`config.mk`:
```
export PLATFORM = asap7
export DESIGN_NAME = gate_chk_settle_timer
export DESIGN_NICKNAME = d
export VERILOG_FILES = /design/src/rtl/gate_chk_settle_timer.sv
export SDC_FILE = /design/constraint.sdc
export NUM_CORES = 1
export LEC_CHECK = 0
export ABC_AREA = 1
export BUFFER_PORTS_ARGS = -buffer_cell BUFx2_ASAP7_75t_R
export CORE_AREA = 1 1 5.1 5.3
export CORNER = WC
export DETAILED_ROUTE_END_ITERATION = 6
export DIE_AREA = 0 0 6.1 6.3
export PLACE_DENSITY = 0.61
export SYNTH_ARGS = -nofsm -noshare
export SYNTH_HDL_FRONTEND = slang
export SYNTH_SLANG_ARGS = --single-unit
```
`constraint.sdc`:
```
# times in ps, capacitances in fF
create_clock -name clk -period 791 [get_ports clk]
set_input_delay 79.1 -clock clk [delete_from_list [all_inputs] [get_ports clk]]
set_output_delay 79.1 -clock clk [all_outputs]
set_load 10 [all_outputs]
```
`src/rtl/gate_chk_settle_timer.sv`:
```
// gate_chk_settle_timer: loadable down-counter with zero flag that paces the settle time.
module gate_chk_settle_timer (
   input  logic       clk,
   input  logic       rst_n,
   input  logic       load,
   input  logic [3:0] load_val,
   input  logic       dec,
   output logic       zero
);
   logic [3:0] cnt_q, cnt_d;
   assign zero = cnt_q == 4'd0;
   always_comb cnt_d = load ? load_val : (dec && !zero) ? cnt_q - 4'd1 : cnt_q;
   always_ff @(posedge clk or negedge rst_n)
      if (!rst_n) cnt_q <= '0;
      else cnt_q <= cnt_d;
endmodule

```
# [Word level (Yosys, flattened, before mapping)]
# Cells that the tools add are included.
[op_classes] add_sub_neg=1 mux=2 n_reduce_logical=4
[ops] operator="2-to-1 mux 4 bit" n=2
[ops] operator="zero test 4 bit" n=1
[ops] operator="subtractor 4 x 1 -> 4 bit, second input constant" n=1
[ops] operator="nonzero test 2 bit" n=1
[ops] operator="logical AND 1 bit" n=1
[ops] operator="zero test 1 bit" n=1
[totals] regBits=4 input_bits=8 out_inout_bits=1 wordCells=8

# [Depth between registers and ports, before layout]
# Gate-level depths: netlist (run 1).
[depth] ltp_word=5 depth_mapped=5 ltp_nobuf=5

# [Worst setup path after synthesis (run 1)]
# No wires, ideal clock.
[synth_timing] path_type="reg2out" start="register cnt_q[0]" end="output port zero" arrival_time_ps=230.9 t_required_ps=711.9 slack_ps=481.0 stages_incl_launch_ff=3 path_buffers=0 path_cell_list="DFFASRHQNx1 -> NAND2x2 -> NOR2x1"
[synth_between] elab_chain_len=1
[synth_rtl] element="start, declared" line_no="10" text="logic [3:0] cnt_q, cnt_d;"
[synth_rtl] element="start signal, assigned" line_no="15" text="else cnt_q <= cnt_d;"
[synth_rtl] element="zero test 4 bit" line_no="11" text="assign zero = cnt_q == 4'd0;"
[synth_rtl] element="end, declared" line_no="8" text="output logic zero"
# No other way between the ends.

# [Worst setup path in the final report (run 1)]
# Same ends and word-level chain as after synthesis.

==> out/results.ini, run 1 <==
[grt]
use_m2_pct = 5.967
gr-usage-m4_pct = 1.606
grt_max_degree = 8
grt_pass1_vias = 336
grtUsagem3_pct = 4.638
grt_overflow = 0
grt_pass1_wl_um = 136
grt_usage_pct = 2.811
grt_busiest_layer = M2

[clock_tree]
clk_path_buf_depth = 2
clk_pin_slew_ps = 15
cts_resized = 0
cts_sinks = 4
clkLatencyLatePin_ps = 50
postCtsSetupRepairBufs = 0
cts_tree = done
hold_buffers = 0
numCtsBuffers = 3
clock-root-buffer = BUFx2
cts_max_level = 1

[run_status]
status = completed

[synthesis]
synthSimpleGateAreaFrac_pct = 34.91
ys_ff_latch = 4
synth-main-ff-cell = DFFASRHQNx1
synth_comb_area_leader = simple AND/OR/NAND/NOR gates
ys_types = 16
synth_area_per_cell_um2 = 0.1332
synthCells = 37
synth_compound_area_share_pct = 22.49
synthAdderAreaFrac_pct = 0
synthXorXnorAreaFrac_pct = 3.254
synth_area_um2 = 4.928
yosysWarnings = 1
asyncSetResetFlopFracSynth_pct = 100.0
synth_top_area_share_pct = 30.77
synth_area_leaders = DFFASRHQNx1, NAND3x1, OAI21x1, AOI21x1, NAND2x1
synth_largest_area_cell = DFFASRHQNx1
ys_seq_area_share_pct = 30.77

[worst_setup_path]
critPathArrivalTime_ps = 299
worst-path-stages = 3
cp_max_fo = 5
critPathMaxStageDelay_ps = 128
slowest_stage = DFFASRHQNx1
worstSetupEndpointType = primary output
required_ps = 712
critical_path_class = flop to primary output
crit_path_start_kind = flop
path_cells = NAND2x2, NOR2x1, BUFx2
worst-path-buf-inv = 1
worst-r2r-cell-count = 4
cp_top_family = flip-flops

[route]
drc_errors = 0
avgRoutedWirePerCell_um = 0.9250
detail_route.vias_per_cell = 4.338
antenna_left = 0
drt_iter0_markers = 3
dr_total_vias = 347
routed_wl_um = 74
drt-pass1-iter-count = 2

[timing]
fin_setup_tns_ps = 0
rsz0062_at_grt = no
min_period_over_period_pct = 47.78
clock_skew_ps = 2.301
worst_pin_slew_ps = 105.7
min_period_ps = 378.0
timing.fmax_mhz = 2646
drv_slew = 0
report.final.hold_viol_count = 0
slew-limit-headroom_pct = 66.97
setup_violations = 0

[floorplanning]
core_um2 = 16.40
start_util_pct = 30.05
dieWidth_um = 6.100
die_area_um2 = 38.43
ios = 9
die_h_um = 6.300
std_cell_rows = 15

[worst_hold_path]
hold_path.class = input port to asynchronous set/reset pin

[placement]
io_buffer_count = 8
gp_congestion = 0.4574
dp_hpwl_um = 62.80
dp.cells = 77

[final_layout]
fill_cells = 89
areaGrowthSynthToFinish_pct = 33.73
final_util_pct = 40.18
drive_gt1_share_pct = 36.00
finalNetCount = 60
largest-register = cnt_q
diodes = 0
largest_reg_flops = 4
reg_top3 = cnt_q: 4 flops
final_cells = 80

[power]
p_per_area_nw_per_um2 = 2921
vdd_drop_max_uv = 761.6
power_mw = 0.01925
p_leak_nw = 51.33

[run]
maxCapViolations = 0

==> path summary, 6_finish.rpt <==
check | startpoint | endpoint | slack (ps)
min in group clk | load | cnt_q[3] | 78
setup reg to reg | cnt_q[0] | cnt_q[2] | 476
hold reg to reg | cnt_q[3] | cnt_q[3] | 120
max in group asynchronous | rst_n | cnt_q[0] | 756
hold / removal | rst_n | cnt_q[3] | 20
setup / recovery | cnt_q[0] | zero | 413
==> power by group <==
part           switching, mW  internal, mW
Combinational        0.00420       0.00340
Sequential           0.00169       0.00514
Clock                0.00181       0.00296
Total                0.00770        0.0115
==> worst reg2reg max path, stage by stage (launching register included) <==
cell and delay [ps]:
DFFASRHQNx1 128, NAND2x2 41, OAI21x1 44, AND2x4 49
OAI21x1 20
==> layer usage <==
metal	up-vias	part of all wire, %	wire length (um)
M1	140	-	-
M2	186	36	27
M3	14	45	33
M4	7	11	8
M5	0	5.4	4
M6	0	0	0
M7	-	0	0
==> cell usage in the layout (no fill, tap or decap), drive strengths merged <==
cell type / count
BUF: 11
NAND2: 5
INV: 5
NOR2: 4
OAI21: 4
NAND3: 4
DFFASRHQN: 4
TIEHI: 4
AOI21: 3
OA21: 2
AND2: 2
XOR2: 1
AO21: 1
==> final cells by class <==
cell class	count	area, um^2	area share, %
well taps	30	0.8748	13.27
flip-flops and latches	4	1.516	23.01
tie cells	4	0.1750	2.655
multi-input cells	26	2.989	45.35
repair buffers	8	0.5832	8.850
inverters	5	0.2333	3.540
clock buffers	3	0.2187	3.319
==> cells by family after synthesis <==
group | after synthesis
simple gates | 15
compound gates | 10
buf+inv | 6
flops | 4
xor+xnor | 1
other cells | 1
==> stage by stage <==
step | hold slack, ps | worst slack (ps) | area, um^2
floorplan | 50.85 | 481.0 | 5.059
global placement | 74.81 | 470.6 | 6.371
finish | 20.28 | 413.0 | 6.590
global route | 18.59 | 404.6 | 6.590
detailed placement | 74.69 | 467.0 | 6.371
CTS | 20.23 | 412.5 | 6.590
Note: power is estimated with default switching activity, not from simulation.
==> inputs of run 2 (changes only) <==
==> constraint.sdc (replaced) <==
# times in ps, capacitances in fF
create_clock -name clk -period 370 [get_ports clk]
set_input_delay 37 -clock clk [delete_from_list [all_inputs] [get_ports clk]]
set_output_delay 37 -clock clk [all_outputs]
set_load 10 [all_outputs]
==> out/results.ini, run 2 (same netlist as run 1, synthesis figures left out) <==
[floorplanning]
start_util_pct = 30.05  ; unchanged
core_um2 = 16.40  ; unchanged
dieWidth_um = 6.100  ; unchanged
die_h_um = 6.300  ; unchanged
die_area_um2 = 38.43  ; unchanged
std_cell_rows = 15  ; unchanged
ios = 9  ; unchanged

[power]
swShare_pct = 39.64  ; -0.35 points
p_int_mw = 0.02500  ; +120%
pwr-share-seq_pct = 33.9  ; -1.6 points
vdd_drop_max_uv = 1441  ; +89%
p_sw_mw = 0.01645  ; +110%
p_leak_nw = 53.19  ; +3.6%
clkPwrFrac_pct = 24.4  ; -0.4 points
combPwrFrac_pct = 41.7  ; +2.0 points
p_per_area_nw_per_um2 = 6161  ; +110%

[final_layout]
largest_reg_flops = 4  ; unchanged
finalNetCount = 62  ; +3.3%
drive_gt1_share_pct = 38.46  ; +2.5 points
multi_input_area_um2 = 2.989  ; unchanged
largest-register = cnt_q
final_common_cell = BUFx2
fin_area_um2 = 6.736  ; +2.2%
seq_area_um2 = 1.516  ; unchanged
diodes = 0  ; unchanged
reg_top3 = cnt_q: 4 flops
areaGrowthSynthToFinish_pct = 36.69
fill_cells = 94  ; +5.6%

[clock_tree]
numCtsBuffers = 3  ; unchanged
cts_max_level = 1  ; unchanged
postCtsSetupRepairBufs = 0  ; unchanged
clk_path_buf_depth = 2  ; unchanged
clkLatencyLatePin_ps = 50  ; about the same
cts_sinks = 4  ; unchanged
cts_tree = done
clock-root-buffer = BUFx2
clk_pin_slew_ps = 14  ; about the same

[worst_setup_path]
cp_max_fo = 5  ; unchanged
worst-r2r-cell-count = 4  ; unchanged
crit_path_start_kind = flop
required_ps = 333  ; -379 ps
critical_path_class = flop to primary output
worstSetupEndpointType = primary output
r2r_slack_ps = 63  ; -413 ps
reg2reg_from = cnt_q[1]
r2r-end = cnt_q[0]
critPathArrivalTime_ps = 293  ; -6 ps

[timing]
min_period_ps = 330.3
drv_slew = 0  ; unchanged
timing.fmax_mhz = 3028
report.final.hold_viol_count = 0  ; unchanged
slew-limit-headroom_pct = 67.70  ; +0.73 points
rsz0062_at_grt = no
clock_skew_ps = 2.144  ; -0.1566 ps
hold_slack_ps = 2.078  ; -18.20 ps
worst_pin_slew_ps = 103.4  ; -2.336 ps
setup_violations = 0  ; unchanged
fin_setup_tns_ps = 0  ; unchanged
setup_ws_ps = 39.74  ; -373.3 ps
min_period_over_period_pct = 89.26

[route]
antenna_left = 0  ; unchanged
route.m4.wl_um = 7  ; -13%
dr_total_vias = 355  ; +2.3%
routed_wl_um = 75  ; +1.4%
detail_route.vias_per_cell = 4.329  ; -0.19%
wl_m2_um = 26  ; -3.7%
drc_errors = 0  ; unchanged
avgRoutedWirePerCell_um = 0.9146  ; -1.1%
drt_iter0_markers = 0  ; -3
drt-pass1-iter-count = 1  ; -1
dr_wl_m3_um = 34  ; +3.0%

[grt]
grt_max_degree = 8  ; unchanged
grt_pass1_wl_um = 141  ; +3.7%
grt_pass1_vias = 364  ; +8.3%
grt_overflow = 0  ; unchanged
grt_usage_pct = 3.040  ; +0.23 points

[placement]
place_ws_ps = 64.80  ; -402.2 ps
io_buffer_count = 8  ; unchanged
gp_congestion = 0.4575  ; about the same
dp_hpwl_um = 64  ; +1.9%
dpl_cell_area_um2 = 6.444  ; +1.1%

[run]
maxCapViolations = 0  ; unchanged

[worst_hold_path]
hold_path.class = input port to asynchronous set/reset pin

[run_status]
status = completed

-- run 2: worst max-delay path by stage --
stage,from,end,slack (ps),cells after the start
6_report,cnt_q[1],zero,40,3
5_1_grt,cnt_q[1],zero,30,3
4_1_cts,cnt_q[1],zero,38,3
3_5_place_dp,cnt_q[1],cnt_q[0],65,4
3_3_place_gp,cnt_q[1],cnt_q[0],67,4
2_1_floorplan,cnt_q[0],cnt_q[2],69,4
-- run 2: what timing repair did --
action / in CTS / in global routing
endpoints found under the hold margin: 4 / 0
hold buffers: 1 / 0
gates resized for setup: 0 / 0
-- run 2: power by group through the flow --
stage	clock network (mW)	registers (mW)	logic, mW
2_1_floorplan	0	0.0144	0.0141
3_3_place_gp	0	0.0142	0.0173
3_5_place_dp	0	0.0142	0.0172
4_1_cts	0.0103	0.0141	0.0174
5_1_grt	0.0110	0.0142	0.0183
6_report	0.0101	0.0141	0.0173
-- run 2: critical path, stage by stage (launching register included) --
cell         delay [ps]
DFFASRHQNx1         127
NAND2x2              36
NOR2x1               22
BUFx2                56
-- run 2: per-layer routing --
layer | part of all wire, % | track usage [%] | up-vias
M1 | - | - | 144
M2 | 35 | 5.943 | 188
M7 | 0 | 0 | -
M4 | 9.3 | 1.261 | 8
M3 | 45 | 4.882 | 15
M5 | 8.0 | 3.156 | 0
M6 | 0 | 0 | 0
-- run 2: cell type report --
| cell class | instances | area share [%] |
|---|---|---|
| well taps | 30 | 12.99 |
| repair buffers | 10 | 10.82 |
| flip-flops and latches | 4 | 22.51 |
| tie cells | 4 | 2.597 |
| clock buffers | 3 | 3.247 |
| inverters | 5 | 3.463 |
| multi-input cells | 26 | 44.37 |
-- run 2: through the flow --
stage | util [%] | instances | power (mW)
after floorplan | - | 40 | 0.02856
after global placement | 39.29 | 78 | 0.03150
after detailed placement | 39.29 | 78 | 0.03141
after CTS | 41.07 | 82 | 0.04183
after global routing | 41.07 | 82 | 0.04352
final | 41.07 | 82 | 0.04150
==> inputs of run 3 (changes only) <==
--- a/config.mk
+++ b/config.mk
@@ -12,6 +12,7 @@
 export DETAILED_ROUTE_END_ITERATION = 6
 export DIE_AREA = 0 0 6.1 6.3
 export PLACE_DENSITY = 0.61
+export SETUP_SLACK_MARGIN = 40.0
 export SYNTH_ARGS = -nofsm -noshare
 export SYNTH_HDL_FRONTEND = slang
 export SYNTH_SLANG_ARGS = --single-unit
==> out/results.ini, run 3 (same netlist as run 1, synthesis figures left out) <==
[run_status]
status = completed

[clock_tree]
clk_path_buf_depth = 2  ; unchanged
cts_sinks = 4  ; unchanged
numCtsBuffers = 3  ; unchanged
cts_max_level = 1  ; unchanged
clkLatencyLatePin_ps = 50  ; about the same
clock-root-buffer = BUFx2
cts_tree = done
cts_resized = 0  ; unchanged
clk_pin_slew_ps = 14  ; about the same

[floorplanning]
core_um2 = 16.40  ; unchanged
ios = 9  ; unchanged
start_util_pct = 30.05  ; unchanged
std_cell_rows = 15  ; unchanged
dieWidth_um = 6.100  ; unchanged
die_h_um = 6.300  ; unchanged
die_area_um2 = 38.43  ; unchanged

[grt]
grt_pass1_vias = 367  ; +0.82%
grt_overflow = 0  ; unchanged
grt_usage_pct = 3.059  ; +0.019 points
grt_pass1_wl_um = 143  ; +1.4%
grt_max_degree = 8  ; unchanged

[worst_setup_path]
crit_path_start_kind = flop
critical_path_class = flop to primary output
critPathArrivalTime_ps = 273  ; -20 ps
cp_max_fo = 3  ; -2
worstSetupEndpointType = primary output
required_ps = 333  ; about the same

[route]
detail_route.vias_per_cell = 4.333  ; about the same
wl_m2_um = 26  ; unchanged
drt-pass1-iter-count = 1  ; unchanged
dr_wl_m3_um = 35  ; +2.9%
routed_wl_um = 77  ; +2.7%
drc_errors = 0  ; unchanged
dr_total_vias = 364  ; +2.5%
route.m4.wl_um = 9  ; +29%
antenna_left = 0  ; unchanged
drt_iter0_markers = 0  ; unchanged
avgRoutedWirePerCell_um = 0.9167  ; +0.22%

[placement]
dp.cells = 78  ; unchanged
dp_hpwl_um = 64  ; unchanged
gp_congestion = 0.4575  ; unchanged
dpl_cell_area_um2 = 6.444  ; unchanged
io_buffer_count = 8  ; unchanged

[timing]
min_period_ps = 309.9  ; -20.38 ps
slew-limit-headroom_pct = 69.47  ; +1.8 points
timing.fmax_mhz = 3227  ; +6.6%
drv_slew = 0  ; unchanged
min_period_over_period_pct = 83.75  ; -5.5 points
rsz0062_at_grt = no
worst_pin_slew_ps = 97.69  ; -5.659 ps
fin_setup_tns_ps = 0  ; unchanged
clock_skew_ps = 2.083  ; -0.06134 ps
setup_violations = 0  ; unchanged
report.final.hold_viol_count = 0  ; unchanged
hold_slack_ps = 2.195  ; +0.1170 ps

[run]
maxCapViolations = 0  ; unchanged

[final_layout]
largest_reg_flops = 4  ; unchanged
final_util_pct = 41.96  ; +0.89 points
largest-register = cnt_q
areaGrowthSynthToFinish_pct = 39.65
reg_top3 = cnt_q: 4 flops
finalNetCount = 64  ; +3.2%
final_common_cell = BUFx2
drive_gt1_share_pct = 40.74  ; +2.3 points
diodes = 0  ; unchanged
fin_area_um2 = 6.882  ; +2.2%
final_cells = 84  ; +2.4%

[worst_hold_path]
hold_path.class = input port to asynchronous set/reset pin

[power]
p_int_mw = 0.02583  ; +3.3%
p_sw_mw = 0.01672  ; +1.7%
swShare_pct = 39.25  ; -0.39 points
p_leak_nw = 55.02  ; +3.4%
vdd_drop_max_uv = 1450  ; +0.63%
p_per_area_nw_per_um2 = 6192  ; +0.50%
pwr-share-seq_pct = 30.2  ; -3.7 points
combPwrFrac_pct = 46.1  ; +4.4 points
clkPwrFrac_pct = 23.7  ; -0.7 points

-- run 3: worst max-delay path: stages, from the launching register on --
cell and delay, ps:
DFFASRHQNx1 105, NAND2x1 41, NOR2x1 20, BUFx2 56
-- run 3: area by class of cell --
type	instances	area (um^2)
timing repair buffer	12	0.8748
clock buffer	3	0.2187
inverter	5	0.2333
fill	91	9.521
tie	4	0.1750
tap	30	0.8748
sequential	4	1.516
multi-input combinational	26	2.989
-- run 3: worst paths after layout --
path	from	to	cells past startpoint	slack, ps
hold reg to reg	cnt_q[3]	cnt_q[3]	2	118
max in group asynchronous	rst_n	cnt_q[0]	2	353
hold / removal	rst_n	cnt_q[2]	2	2
min in group clk	load	cnt_q[3]	3	39
setup / recovery	cnt_q[3]	zero	3	60
setup reg to reg	cnt_q[3]	cnt_q[2]	4	79
-- run 3: stage by stage --
step,total power [mW],setup WS [ps]
floorplan,0.02856,69.46
global placement,0.03150,66.99
detailed placement,0.03141,64.80
CTS,0.04238,46.19
global route,0.04471,49.97
finish,0.04261,60.12
-- run 3: power by group through the flow --
stage | clock network [mW] | registers [mW] | logic (mW)
6_report | 0.0101 | 0.0129 | 0.0196
4_1_cts | 0.0103 | 0.0133 | 0.0188
3_3_place_gp | 0 | 0.0142 | 0.0173
5_1_grt | 0.0110 | 0.0130 | 0.0208
2_1_floorplan | 0 | 0.0144 | 0.0141
3_5_place_dp | 0 | 0.0142 | 0.0172
-- run 3: what timing repair did --
item                       CTS  global route
hold endpoints to repair     4             0
setup endpoints to repair    1             1
hold buffers                 1             0
cloned                       0             0
setup buffers                1             1
-- run 3: metal layers --
metal / part of all wire (%) / vias to the layer above / GRT usage (%)
M1: - / 148 / -
M2: 34 / 189 / 5.943
M3: 45 / 19 / 4.963
M4: 12 / 8 / 1.261
M5: 7.8 / 0 / 3.156
M6: 0 / 0 / 0
M7: 0 / - / 0
